`src/rtl/tsb_pkg.sv`:
```
// Shared types and width helpers for the tri-state bus arbiter.
package tsb_pkg;

  typedef enum logic [1:0] {
    IDLE  = 2'd0,
    GRANT = 2'd1,
    GAP   = 2'd2
  } tsb_state_t;

  localparam int unsigned DEF_NREQ       = 4;
  localparam int unsigned DEF_MAX_TENURE = 8;
  localparam int unsigned DEF_TURNAROUND = 1;

  // Bits needed to hold a counter that reaches max_val inclusive.
  function automatic int unsigned cnt_width(input int unsigned max_val);
    return $clog2(max_val + 1);
  endfunction

  // Bits needed to index n requesters (at least one bit).
  function automatic int unsigned idx_width(input int unsigned n);
    return (n < 2) ? 1 : $clog2(n);
  endfunction

endpackage

```
`src/rtl/tristate_bus_arbiter_if.sv`:
```
// Requester/enable bundle between requester logic, arbiter and tri-state cells.
interface tristate_bus_arbiter_if
  import tsb_pkg::*;
#(
  parameter int unsigned NREQ = DEF_NREQ
);
  localparam int unsigned IDW = idx_width(NREQ);

  logic [NREQ-1:0] req;
  logic [NREQ-1:0] enableN;
  logic [IDW-1:0]  grant_id;
  logic            bus_busy;
  logic            tenure_exp;

  modport master (
    input  req,
    output enableN,
    output grant_id,
    output bus_busy,
    output tenure_exp
  );

  modport slave (
    output req,
    input  enableN,
    input  grant_id,
    input  bus_busy,
    input  tenure_exp
  );

endinterface

```
`src/rtl/rr_priority_picker.sv`:
```
// Combinational round-robin picker: first set req bit at or after ptr, wrapping.
module rr_priority_picker
  import tsb_pkg::*;
#(
  parameter int unsigned NREQ = DEF_NREQ,
  parameter int unsigned IDW  = idx_width(NREQ)
) (
  input  logic [NREQ-1:0] req,
  input  logic [IDW-1:0]  ptr,
  output logic            valid,
  output logic [IDW-1:0]  idx
);

  logic [2*NREQ-1:0] dbl;
  logic [NREQ-1:0]   rot;
  logic [IDW-1:0]    off;
  logic [IDW:0]      sum;

  // Rotate so ptr lands at bit 0, find lowest set bit, then unrotate modulo NREQ.
  always_comb begin
    dbl   = {req, req};
    rot   = NREQ'(dbl >> ptr);
    valid = 1'b0;
    off   = '0;
    for (int i = NREQ - 1; i >= 0; i--) begin
      if (rot[i]) begin
        valid = 1'b1;
        off   = IDW'(i);
      end
    end
    sum = {1'b0, ptr} + {1'b0, off};
    if (sum >= (IDW+1)'(NREQ)) begin
      sum = sum - (IDW+1)'(NREQ);
    end
    idx = sum[IDW-1:0];
  end

endmodule

```
`src/rtl/tristate_bus_arbiter.sv`:
```
// Round-robin owner selection for a shared tri-state line with bounded tenure
// and a forced all-high-Z turnaround gap between owners.
module tristate_bus_arbiter
  import tsb_pkg::*;
#(
  parameter int unsigned NREQ       = DEF_NREQ,
  parameter int unsigned MAX_TENURE = DEF_MAX_TENURE,
  parameter int unsigned TURNAROUND = DEF_TURNAROUND
) (
  input  logic                   clk,
  input  logic                   reset_n,
  tristate_bus_arbiter_if.master bus
);

  localparam int unsigned IDW    = idx_width(NREQ);
  localparam int unsigned CNT_W  = cnt_width(MAX_TENURE);
  localparam int unsigned GCNT_W = cnt_width(TURNAROUND);

  tsb_state_t        state_q,      state_d;
  logic [CNT_W-1:0]  cnt_q,        cnt_d;
  logic [GCNT_W-1:0] gcnt_q,       gcnt_d;
  logic [IDW-1:0]    rr_ptr_q,     rr_ptr_d;
  logic [NREQ-1:0]   enable_n_q,   enable_n_d;
  logic [IDW-1:0]    grant_id_q,   grant_id_d;
  logic              bus_busy_q,   bus_busy_d;
  logic              tenure_exp_q, tenure_exp_d;

  logic              pick_valid;
  logic [IDW-1:0]    pick_idx;
  logic              owner_req;
  logic              arbitrate;

  rr_priority_picker #(
    .NREQ (NREQ),
    .IDW  (IDW)
  ) u_picker (
    .req   (bus.req),
    .ptr   (rr_ptr_q),
    .valid (pick_valid),
    .idx   (pick_idx)
  );

  assign owner_req = bus.req[grant_id_q];

  // Next-state and next-output logic; every output is registered below.
  always_comb begin
    state_d      = state_q;
    cnt_d        = cnt_q;
    gcnt_d       = gcnt_q;
    rr_ptr_d     = rr_ptr_q;
    enable_n_d   = enable_n_q;
    grant_id_d   = grant_id_q;
    bus_busy_d   = bus_busy_q;
    tenure_exp_d = 1'b0;
    arbitrate    = 1'b0;

    case (state_q)
      IDLE: arbitrate = 1'b1;
      GRANT: begin
        if (owner_req && (cnt_q < CNT_W'(MAX_TENURE))) begin
          cnt_d = cnt_q + CNT_W'(1);
        end else begin
          state_d      = GAP;
          enable_n_d   = '1;
          bus_busy_d   = 1'b0;
          tenure_exp_d = owner_req;
          rr_ptr_d     = (grant_id_q == IDW'(NREQ - 1)) ? '0 : grant_id_q + IDW'(1);
          gcnt_d       = GCNT_W'(1);
        end
      end
      GAP: begin
        if (gcnt_q >= GCNT_W'(TURNAROUND)) begin
          arbitrate = 1'b1;
        end else begin
          gcnt_d = gcnt_q + GCNT_W'(1);
        end
      end
      default: state_d = IDLE;
    endcase

    // Shared arbitration step for IDLE and the last GAP cycle.
    if (arbitrate) begin
      if (pick_valid) begin
        state_d    = GRANT;
        enable_n_d = ~(NREQ'(1) << pick_idx);
        grant_id_d = pick_idx;
        bus_busy_d = 1'b1;
        cnt_d      = CNT_W'(1);
      end else begin
        state_d = IDLE;
      end
    end
  end

  // Async reset drops every enable immediately, without waiting for clk.
  always_ff @(posedge clk or negedge reset_n) begin
    if (!reset_n) begin
      state_q      <= IDLE;
      cnt_q        <= '0;
      gcnt_q       <= '0;
      rr_ptr_q     <= '0;
      enable_n_q   <= '1;
      grant_id_q   <= '0;
      bus_busy_q   <= 1'b0;
      tenure_exp_q <= 1'b0;
    end else begin
      state_q      <= state_d;
      cnt_q        <= cnt_d;
      gcnt_q       <= gcnt_d;
      rr_ptr_q     <= rr_ptr_d;
      enable_n_q   <= enable_n_d;
      grant_id_q   <= grant_id_d;
      bus_busy_q   <= bus_busy_d;
      tenure_exp_q <= tenure_exp_d;
    end
  end

  assign bus.enableN    = enable_n_q;
  assign bus.grant_id   = grant_id_q;
  assign bus.bus_busy   = bus_busy_q;
  assign bus.tenure_exp = tenure_exp_q;

endmodule
```
`src/flat_wrapper.sv`:
```
// flat-port wrapper written by rule: the top's interface ports become plain ports
module tristate_bus_arbiter_flat import tsb_pkg::*;
#(
  parameter int unsigned NREQ       = DEF_NREQ,
  parameter int unsigned MAX_TENURE = DEF_MAX_TENURE,
  parameter int unsigned TURNAROUND = DEF_TURNAROUND
)
  (clk, reset_n, bus_req, bus_enableN, bus_grant_id, bus_bus_busy, bus_tenure_exp);
  tristate_bus_arbiter_if #(.NREQ(NREQ)) bus_i ();
  input  logic clk;
  input  logic reset_n;
  input wire logic [$bits(bus_i.req)-1:0] bus_req;
  output wire logic [$bits(bus_i.enableN)-1:0] bus_enableN;
  output wire logic [$bits(bus_i.grant_id)-1:0] bus_grant_id;
  output wire logic [$bits(bus_i.bus_busy)-1:0] bus_bus_busy;
  output wire logic [$bits(bus_i.tenure_exp)-1:0] bus_tenure_exp;
  assign bus_i.req = bus_req;
  assign bus_enableN = bus_i.enableN;
  assign bus_grant_id = bus_i.grant_id;
  assign bus_bus_busy = bus_i.bus_busy;
  assign bus_tenure_exp = bus_i.tenure_exp;
  tristate_bus_arbiter #(.NREQ(NREQ), .MAX_TENURE(MAX_TENURE), .TURNAROUND(TURNAROUND)) u_core (.clk(clk), .reset_n(reset_n), .bus(bus_i));
endmodule
```
`config.mk`:
```
export PLATFORM = ihp-sg13g2
export DESIGN_NAME = tristate_bus_arbiter_flat
export DESIGN_NICKNAME = d
export VERILOG_FILES = /design/src/rtl/tsb_pkg.sv /design/src/rtl/tristate_bus_arbiter_if.sv /design/src/rtl/rr_priority_picker.sv /design/src/rtl/tristate_bus_arbiter.sv /design/src/flat_wrapper.sv
export SDC_FILE = /design/constraint.sdc
export NUM_CORES = 1
export LEC_CHECK = 0
export BUFFER_PORTS_ARGS = -buffer_cell sg13g2_buf_2
export CAP_MARGIN = 20
export CORE_AREA = 22 22 85 88
export CTS_CLUSTER_SIZE = 8
export DETAILED_ROUTE_END_ITERATION = 7
export DIE_AREA = 0 0 107 110
export GPL_ROUTABILITY_DRIVEN = 0
export GPL_TIMING_DRIVEN = 0
export MAX_ROUTING_LAYER = Metal4
export PLACE_DENSITY = 0.62
export SYNTH_ARGS = -nofsm -noshare
export SYNTH_HDL_FRONTEND = slang
export SYNTH_SLANG_ARGS = --single-unit
```
`constraint.sdc`:
```
create_clock -name clk -period 1 [get_ports clk]
set_clock_uncertainty 0.05 [all_clocks]
set_input_delay 0.1 -clock clk [delete_from_list [all_inputs] [get_ports clk]]
set_output_delay 0.1 -clock clk [all_outputs]
set_load 0.005 [all_outputs]
```
==> summary.txt, run 1 <==
Outcome
  • Status: finished with violations
  • Failing checks: setup timing

Routing
  • 1st-iter DRT viols: 21
  • Antenna viol nets, final: 0
  • First-pass DRT Iterations: 4
  • WL Metal2: 1680 um
  • Metal4 routed WL: about 30 um
  • Wire per inst: between 20 and 25 um
  • WL final: slightly below 3000 um
  • Post-DR vias/cell: between 5 and 6
  • WL Metal3: 1250 um
  • Residual DRC: 0
  • Via Count: 745

Clock network
  • Clock Latency Late Sink: 190 ps
  • Total clock sinks: 17
  • CTS H-tree depth: 2
  • Clock transition at path regs: 60 ps
  • CTS tree: built
  • Hold-fix buffers, CTS: 0
  • CTS max path bufs: 2
  • Clock root buffer: buf_2
  • CTS buffer count: 5

Power and ir drop
  • Power Density: ~1300 mW/mm2
  • VDD IR max: just over 10000 uV
  • Leakage: 139 nW

Critical path
  • CP Launch Type: flop
  • Critical Path Max Stage Delay: ~240 ps
  • R2R Setup Slk: -80 ps
  • CP max-delay cell: mux4_1
  • Crit path DAT: approximately 1100 ps
  • Crit. End Element: flop
  • Crit path cell chain: mux4_1 > and2_2 > nand2b_2 > buf_8 > buf_16 > a21o_1
  • Crit Path Max Fanout: 8
  • Worst setup path category: flop to flop
  • Worst Path Required: just over 1000 ps

Die
  • Io pins: 14
  • Die Y: between 100 and 150 um
  • Core footprint: around 0.004 mm2
  • # rows: 17
  • Tapcell count: 0
  • Initial Utilization: 0.398
  • DIE AREA: ~0.012 mm2
  • Die Width: approximately 110 um

Timing
  • Final hold violations: 0
  • Max Slew Vio Count: 0
  • Tmin final: 1080 ps
  • Unrepaired setup endpoints after global routing: yes
  • Relative slew slack: 0.894
  • Max-fanout violation count: 0
  • Final worst path period share: 1.08
  • Maximum clock rate: between 900 and 1000 MHz
  • Pin slew with the least headroom to its limit: approximately 270 ps
  • Setup slack after layout: -80.2 ps
  • Final setup fails: 12

Logic synthesis
  • Seq cells post-synth: 17
  • Top_reg_cell synth: dfrbpq_1
  • Syn Std Cell Area: roughly 0.0016 mm2
  • Post-Synthesis Cells: 95
  • Cell taking the most area after synthesis: dfrbpq_1
  • Register area share after synthesis: 0.517
  • Commonest cells post-synth: dfrbpq_1 (17), o21ai_1 (15), nand2_1 (9)
  • Count leader, synth: dfrbpq_1
  • YS warnings: 1
  • Syn_nets: 101
  • Synth area leaders: dfrbpq_1 (52%), o21ai_1 (8.5%), nand2b_1 (4.5%)
  • Avg Inst Size Synth: 16.9 um2
  • Post-synthesis cell type count: 29
  • Top cell type's share of synthesized area: 0.517

Placed design
  • PortBufs: 13
  • HPWL after DPL: roughly 2100 um
  • Placed cell areas: between 0.0015 and 0.002 mm2
  • Dpl cells: roughly 110

Global routing
  • First-pass GRT wire length: slightly below 5000 um
  • Overflow after GRT: 0
  • All-layer global routing usage: 0.0543
  • Antenna violations before repair: 0
  • Largest net degree at the start of global routing: 9
  • Vias in the first global route: a little under 800

Final layout
  • Non-filler cells, final: approximately 130
  • Synthesis-to-finish area growth: 21.5%
  • Antenna Cells: 0
  • Share of cells above drive strength 1: 0.248
  • Fin area: between 0.0015 and 0.002 mm2
  • FILL cells: 252
  • Fin nets: 134
  • Fin util: 0.484

Flow run
  • Maxcap violations: 0

Hold path
  • Hold Crit Class: primary input to async pin
[report_power, final]
group	switching [W]	internal, W
sequential	0.000115	0.00123
combinational	0.000439	0.000561
clock	0.000157	0.000108
total	0.000711	0.00190
[metrics by stage]
stage | setup TNS [ps] | worst slack, ps | hold slack [ps] | total power, W
6_report | -573 | -80.2 | 50.9 | 0.00261
5_1_grt | -1440 | -137 | 40.9 | 0.00277
4_1_cts | -411 | -70.0 | 47.9 | 0.00262
3_5_place_dp | -1700 | -255 | 218 | 0.00217
3_3_place_gp | -368 | -68.5 | 219 | 0.00212
2_1_floorplan | -8.41 | -8.41 | 147 | 0.00190
[final timing paths]
check                                                   to                               start  cells after the start
setup / recovery             u_core.bus.bus_busy$_DFF_PN0_  u_core.bus.grant_id[0]$_DFFE_PN0P_                      6
hold / removal               u_core.state_q[0]$_DFFE_PN0P_                             reset_n                      1
setup reg to reg             u_core.bus.bus_busy$_DFF_PN0_  u_core.bus.grant_id[0]$_DFFE_PN0P_                      6
hold reg to reg            u_core.bus.tenure_exp$_DFF_PN0_           u_core.cnt_q[3]$_DFF_PN0_                      1
max in group asynchronous  u_core.bus.tenure_exp$_DFF_PN0_                             reset_n                      3
min in group clk           u_core.bus.tenure_exp$_DFF_PN0_           u_core.cnt_q[3]$_DFF_PN0_                      1
[critical path, delay by kind of cell (launching register included)]
kind	cells	cell delay, ps
simple gates	2	210
mux	1	240
buf+inv	2	160
compound gates	1	100
flops	1	210
[area by class of cell]
cell class / instances / area, um2 / area share
Sequential cell: 17 / 835 / 0.427
Multi-Input combinational cell: 69 / 719 / 0.367
Timing Repair Buffer: 27 / 278 / 0.142
Clock buffer: 5 / 45.4 / 0.0232
Inverter: 6 / 32.7 / 0.0167
Buffer: 2 / 30.8 / 0.0158
Clock inverter: 3 / 16.3 / 0.00835
[routing by layer]
layer,track usage,part of all wire,vias up
Metal1,-,-,405
Metal2,0.105,0.57,331
Metal3,0.0567,0.42,9
Metal4,0,0.010,0
Metal5,-,0,-
[kinds of logic after synthesis]
logic type / count (synthesis) / synth area share
XOR/XNOR: 2 / 0.0180
AND/OR/NAND/NOR: 46 / 0.272
AO/OA/AOI/OAI: 19 / 0.113
flip-flops: 17 / 0.517
multiplexers: 2 / 0.0349
buffers and inverters: 9 / 0.0451
[state kept, by name, indices dropped and copies added, names as in the netlist]
name / count
u_core.bus.bus_busy: 1
u_core.bus.grant_id: 2
u_core.gcnt_q: 1
u_core.state_q: 2
u_core.bus.enableN: 4
u_core.cnt_q: 4
u_core.rr_ptr_q: 2
u_core.bus.tenure_exp: 1
[placed cells by master, fill, tap and decap left out, types with 2 or more instances in the layout]
cell / count
nand2b_1: 8
o21ai_1: 15
buf_8: 2
nor3_2: 2
a21oi_1: 2
dfrbpq_1: 16
nand3b_1: 2
buf_2: 20
nand3_1: 7
nand2_1: 8
inv_1: 9
and2_1: 2
buf_1: 11
nor2_1: 5
xnor2_1: 2
nor2b_2: 2
[what timing repair did]
action	in CTS	in global routing
pin swaps	10	2
gates resized for setup	10	1
setup endpoints to repair	14	15
setup buffers	9	0
Note: power is estimated with default switching activity, not from simulation.
==> inputs of run 2 (changes only) <==
--- a/config.mk
+++ b/config.mk
@@ -15,6 +15,7 @@
 export GPL_TIMING_DRIVEN = 0
 export MAX_ROUTING_LAYER = Metal4
 export PLACE_DENSITY = 0.62
+export SKIP_LAST_GASP = 1
 export SYNTH_ARGS = -nofsm -noshare
 export SYNTH_HDL_FRONTEND = slang
 export SYNTH_SLANG_ARGS = --single-unit
==> run 2 against run 1 <==
Compared with the run above:
- routed wire length about the same
- the run still ends with setup timing unresolved
- final cell count unchanged
- largest power group unchanged
- first-iteration DRC count unchanged
- sequential share of layout area up 0.079 points
- non-clock buffer count unchanged
- design area down 0.19%
- clock-buffer cell count unchanged
- combinational power about the same
- highest routed layer unchanged
- total power down 0.11%
- flip-flop and latch count unchanged
- worst hold slack better by 1.9 ps
==> summary.txt, run 2 (synthesized netlist as in run 1, its figures left out) <==
Outcome
  • Status: finished with violations
  • Failing checks: setup timing

Critical path
  • Crit Path Max Fanout: 8 (unchanged)
  • R2R Setup Slk: -80 ps (about the same)
  • Reg2Reg Depth: 6 (unchanged)
  • Reg2reg start: u_core.bus.grant_id[0]$_DFFE_PN0P_
  • Crit. End Element: flop
  • Worst setup path category: flop to flop
  • Crit path cell chain: mux4_1 > and2_2 > nand2b_2 > buf_8 > buf_16 > a21o_1
  • Worst Path Required: 1030 ps (about the same)
  • Crit path DAT: 1110 ps (about the same)
  • Critical Path Max Stage Delay: 240 ps (about the same)
  • CP max-delay cell: mux4_1
  • CP Launch Type: flop
  • Terminus of the critical flop-to-flop path: u_core.bus.bus_busy$_DFF_PN0_

Routing
  • WL final: 2970 um (about the same)
  • Post-DR vias/cell: 5.83 (+0.94%)
  • Via Count: 752 (+0.94%)
  • Wire per inst: 23.0 um (about the same)
  • 1st-iter DRT viols: 21 (unchanged)
  • Residual DRC: 0 (unchanged)
  • Metal4 routed WL: 19 um (-37%)
  • WL Metal3: 1250 um (-0.40%)
  • WL Metal2: 1700 um (+1.0%)
  • Antenna viol nets, final: 0 (unchanged)
  • First-pass DRT Iterations: 4 (unchanged)
  • Top Metal Used: Metal4

Hold path
  • Hold Crit Class: primary input to async pin

Power and ir drop
  • Leakage: 139 nW (+0.22%)
  • Clock power frac: 0.102 (about the same)
  • Combinational power share: 0.383 (about the same)
  • Overall Power: 0.00261 W (-0.11%)
  • NetSw: 0.000709 W (-0.21%)
  • Reg power frac: 0.515 (about the same)
  • Power Density: 1340 mW/mm2 (about the same)
  • Sw Ratio: 0.272 (-0.000276)
  • Internal power: 0.00190 W (about the same)
  • VDD IR max: 10300 uV (about the same)

Global routing
  • Antenna violations before repair: 0 (unchanged)
  • All-layer global routing usage: 0.0543 (unchanged)
  • Overflow after GRT: 0 (unchanged)
  • Largest net degree at the start of global routing: 9 (unchanged)
  • Vias in the first global route: 775 (unchanged)
  • First-pass GRT wire length: 4850 um (unchanged)

Die
  • Die Y: 110 um (unchanged)
  • Tapcell count: 0 (unchanged)
  • Die Width: 107 um (unchanged)
  • Initial Utilization: 0.398 (unchanged)
  • Io pins: 14 (unchanged)
  • # rows: 17 (unchanged)
  • DIE AREA: 0.0118 mm2 (unchanged)
  • Core footprint: 0.00404 mm2 (unchanged)

Final layout
  • Fin util: 0.483 (-0.000898)
  • Most common cell after layout, fill and taps aside: buf_2
  • Share of cells above drive strength 1: 0.240 (-0.00775)
  • Commonest cells after routing, fill and taps aside: buf_2 (20), dfrbpq_1 (16), o21ai_1 (15), buf_1 (11), inv_1 (9)
  • Antenna Cells: 0 (unchanged)
  • Synthesis-to-finish area growth: 21.3%
  • Fin nets: 134 (unchanged)

Clock network
  • Clock transition at path regs: 60 ps (about the same)
  • CTS max path bufs: 2 (unchanged)
  • Clock root buffer: buf_2
  • Hold-fix buffers, CTS: 0 (unchanged)
  • CTS tree: built
  • Clock Latency Late Sink: 190 ps (about the same)
  • Total clock sinks: 17 (unchanged)
  • CTS H-tree depth: 2 (unchanged)
  • CTS buffer count: 5 (unchanged)

Timing
  • Final setup fails: 14 (+2)
  • Tmin final: 1080 ps (-0.259 ps)
  • Pin slew with the least headroom to its limit: 266 ps (+0.105 ps)
  • Final hold violations: 0 (unchanged)
  • Maximum clock rate: 926 MHz (about the same)
  • Setup slack after layout: -80.0 ps (+0.259 ps)
  • Hold_ws: 52.9 ps (+1.92 ps)
  • Unrepaired setup endpoints after global routing: yes
  • Max Slew Vio Count: 0 (unchanged)
  • Final worst path period share: 1.08 (about the same)
  • Relative slew slack: 0.894 (about the same)
  • Max-fanout violation count: 0 (unchanged)

Placed design
  • Pre-CTS setup slack: -255 ps (unchanged)
  • HPWL after DPL: 2130 um (unchanged)
  • PortBufs: 13 (unchanged)

Flow run
  • Maxcap violations: 0 (unchanged)
run 2: cell types whose count changed in the layout (fill, tap and decap cells not counted):
cell,previous run,this run
nor2b_1,1,2
nor2b_2,2,1
run 2: layout make-up:
class                           count  area, um2
Fill cell                         252       2090
Buffer                              2       30.8
Clock buffer                        5       45.4
Inverter                            6       32.7
Multi-Input combinational cell     69        715
Timing Repair Buffer               27        278
Sequential cell                    17        835
Clock inverter                      3       16.3
run 2: layer usage:
| layer | global-route usage | vias to the layer above |
|---|---|---|
| Metal5 | - | - |
| Metal4 | 0 | 0 |
| Metal3 | 0.0567 | 7 |
| Metal2 | 0.105 | 340 |
| Metal1 | - | 405 |
run 2: worst max path at each step:
stage                                       start  cells past startpoint                              end
6_report       u_core.bus.grant_id[0]$_DFFE_PN0P_                      6    u_core.bus.bus_busy$_DFF_PN0_
5_1_grt        u_core.bus.grant_id[0]$_DFFE_PN0P_                      7  u_core.bus.enableN[2]$_DFF_PN1_
4_1_cts        u_core.bus.grant_id[0]$_DFFE_PN0P_                      6    u_core.bus.bus_busy$_DFF_PN0_
3_5_place_dp   u_core.bus.grant_id[0]$_DFFE_PN0P_                      7  u_core.bus.enableN[2]$_DFF_PN1_
3_3_place_gp   u_core.bus.grant_id[0]$_DFFE_PN0P_                      5    u_core.bus.bus_busy$_DFF_PN0_
2_1_floorplan  u_core.bus.grant_id[0]$_DFFE_PN0P_                      5    u_core.bus.bus_busy$_DFF_PN0_
run 2: stage by stage:
stage                     area [um2]  std cells  setup TNS [ps]
after floorplan                 1610         95           -8.41
after global placement          1730        108            -368
after detailed placement        1770        113           -1700
after CTS                       1960        130            -411
after global routing            1950        129           -1470
final                           1950        129            -589
run 2: timing repair:
action                                  4_1_cts  5_1_grt
endpoints found under the hold margin         0        0
setup buffers                                 9        0
gates resized for setup                      10        0
endpoints found under the setup margin       14       15
pin swaps                                    10        2
run 2: power by group through the flow:
stage          Sequential, W  Clock, W  Combinational (W)
2_1_floorplan        0.00133         0           0.000569
3_3_place_gp         0.00135         0           0.000766
3_5_place_dp         0.00136         0           0.000810
4_1_cts              0.00133  0.000272            0.00102
5_1_grt              0.00136  0.000302            0.00111
6_report             0.00134  0.000266           0.000999
run 2: worst max-delay path, delay by kind of cell, from the launching register on:
family          cells  cell delay [ps]
mux                 1              240
flops               1              210
simple gates        2              210
buf+inv             2              160
compound gates      1              100
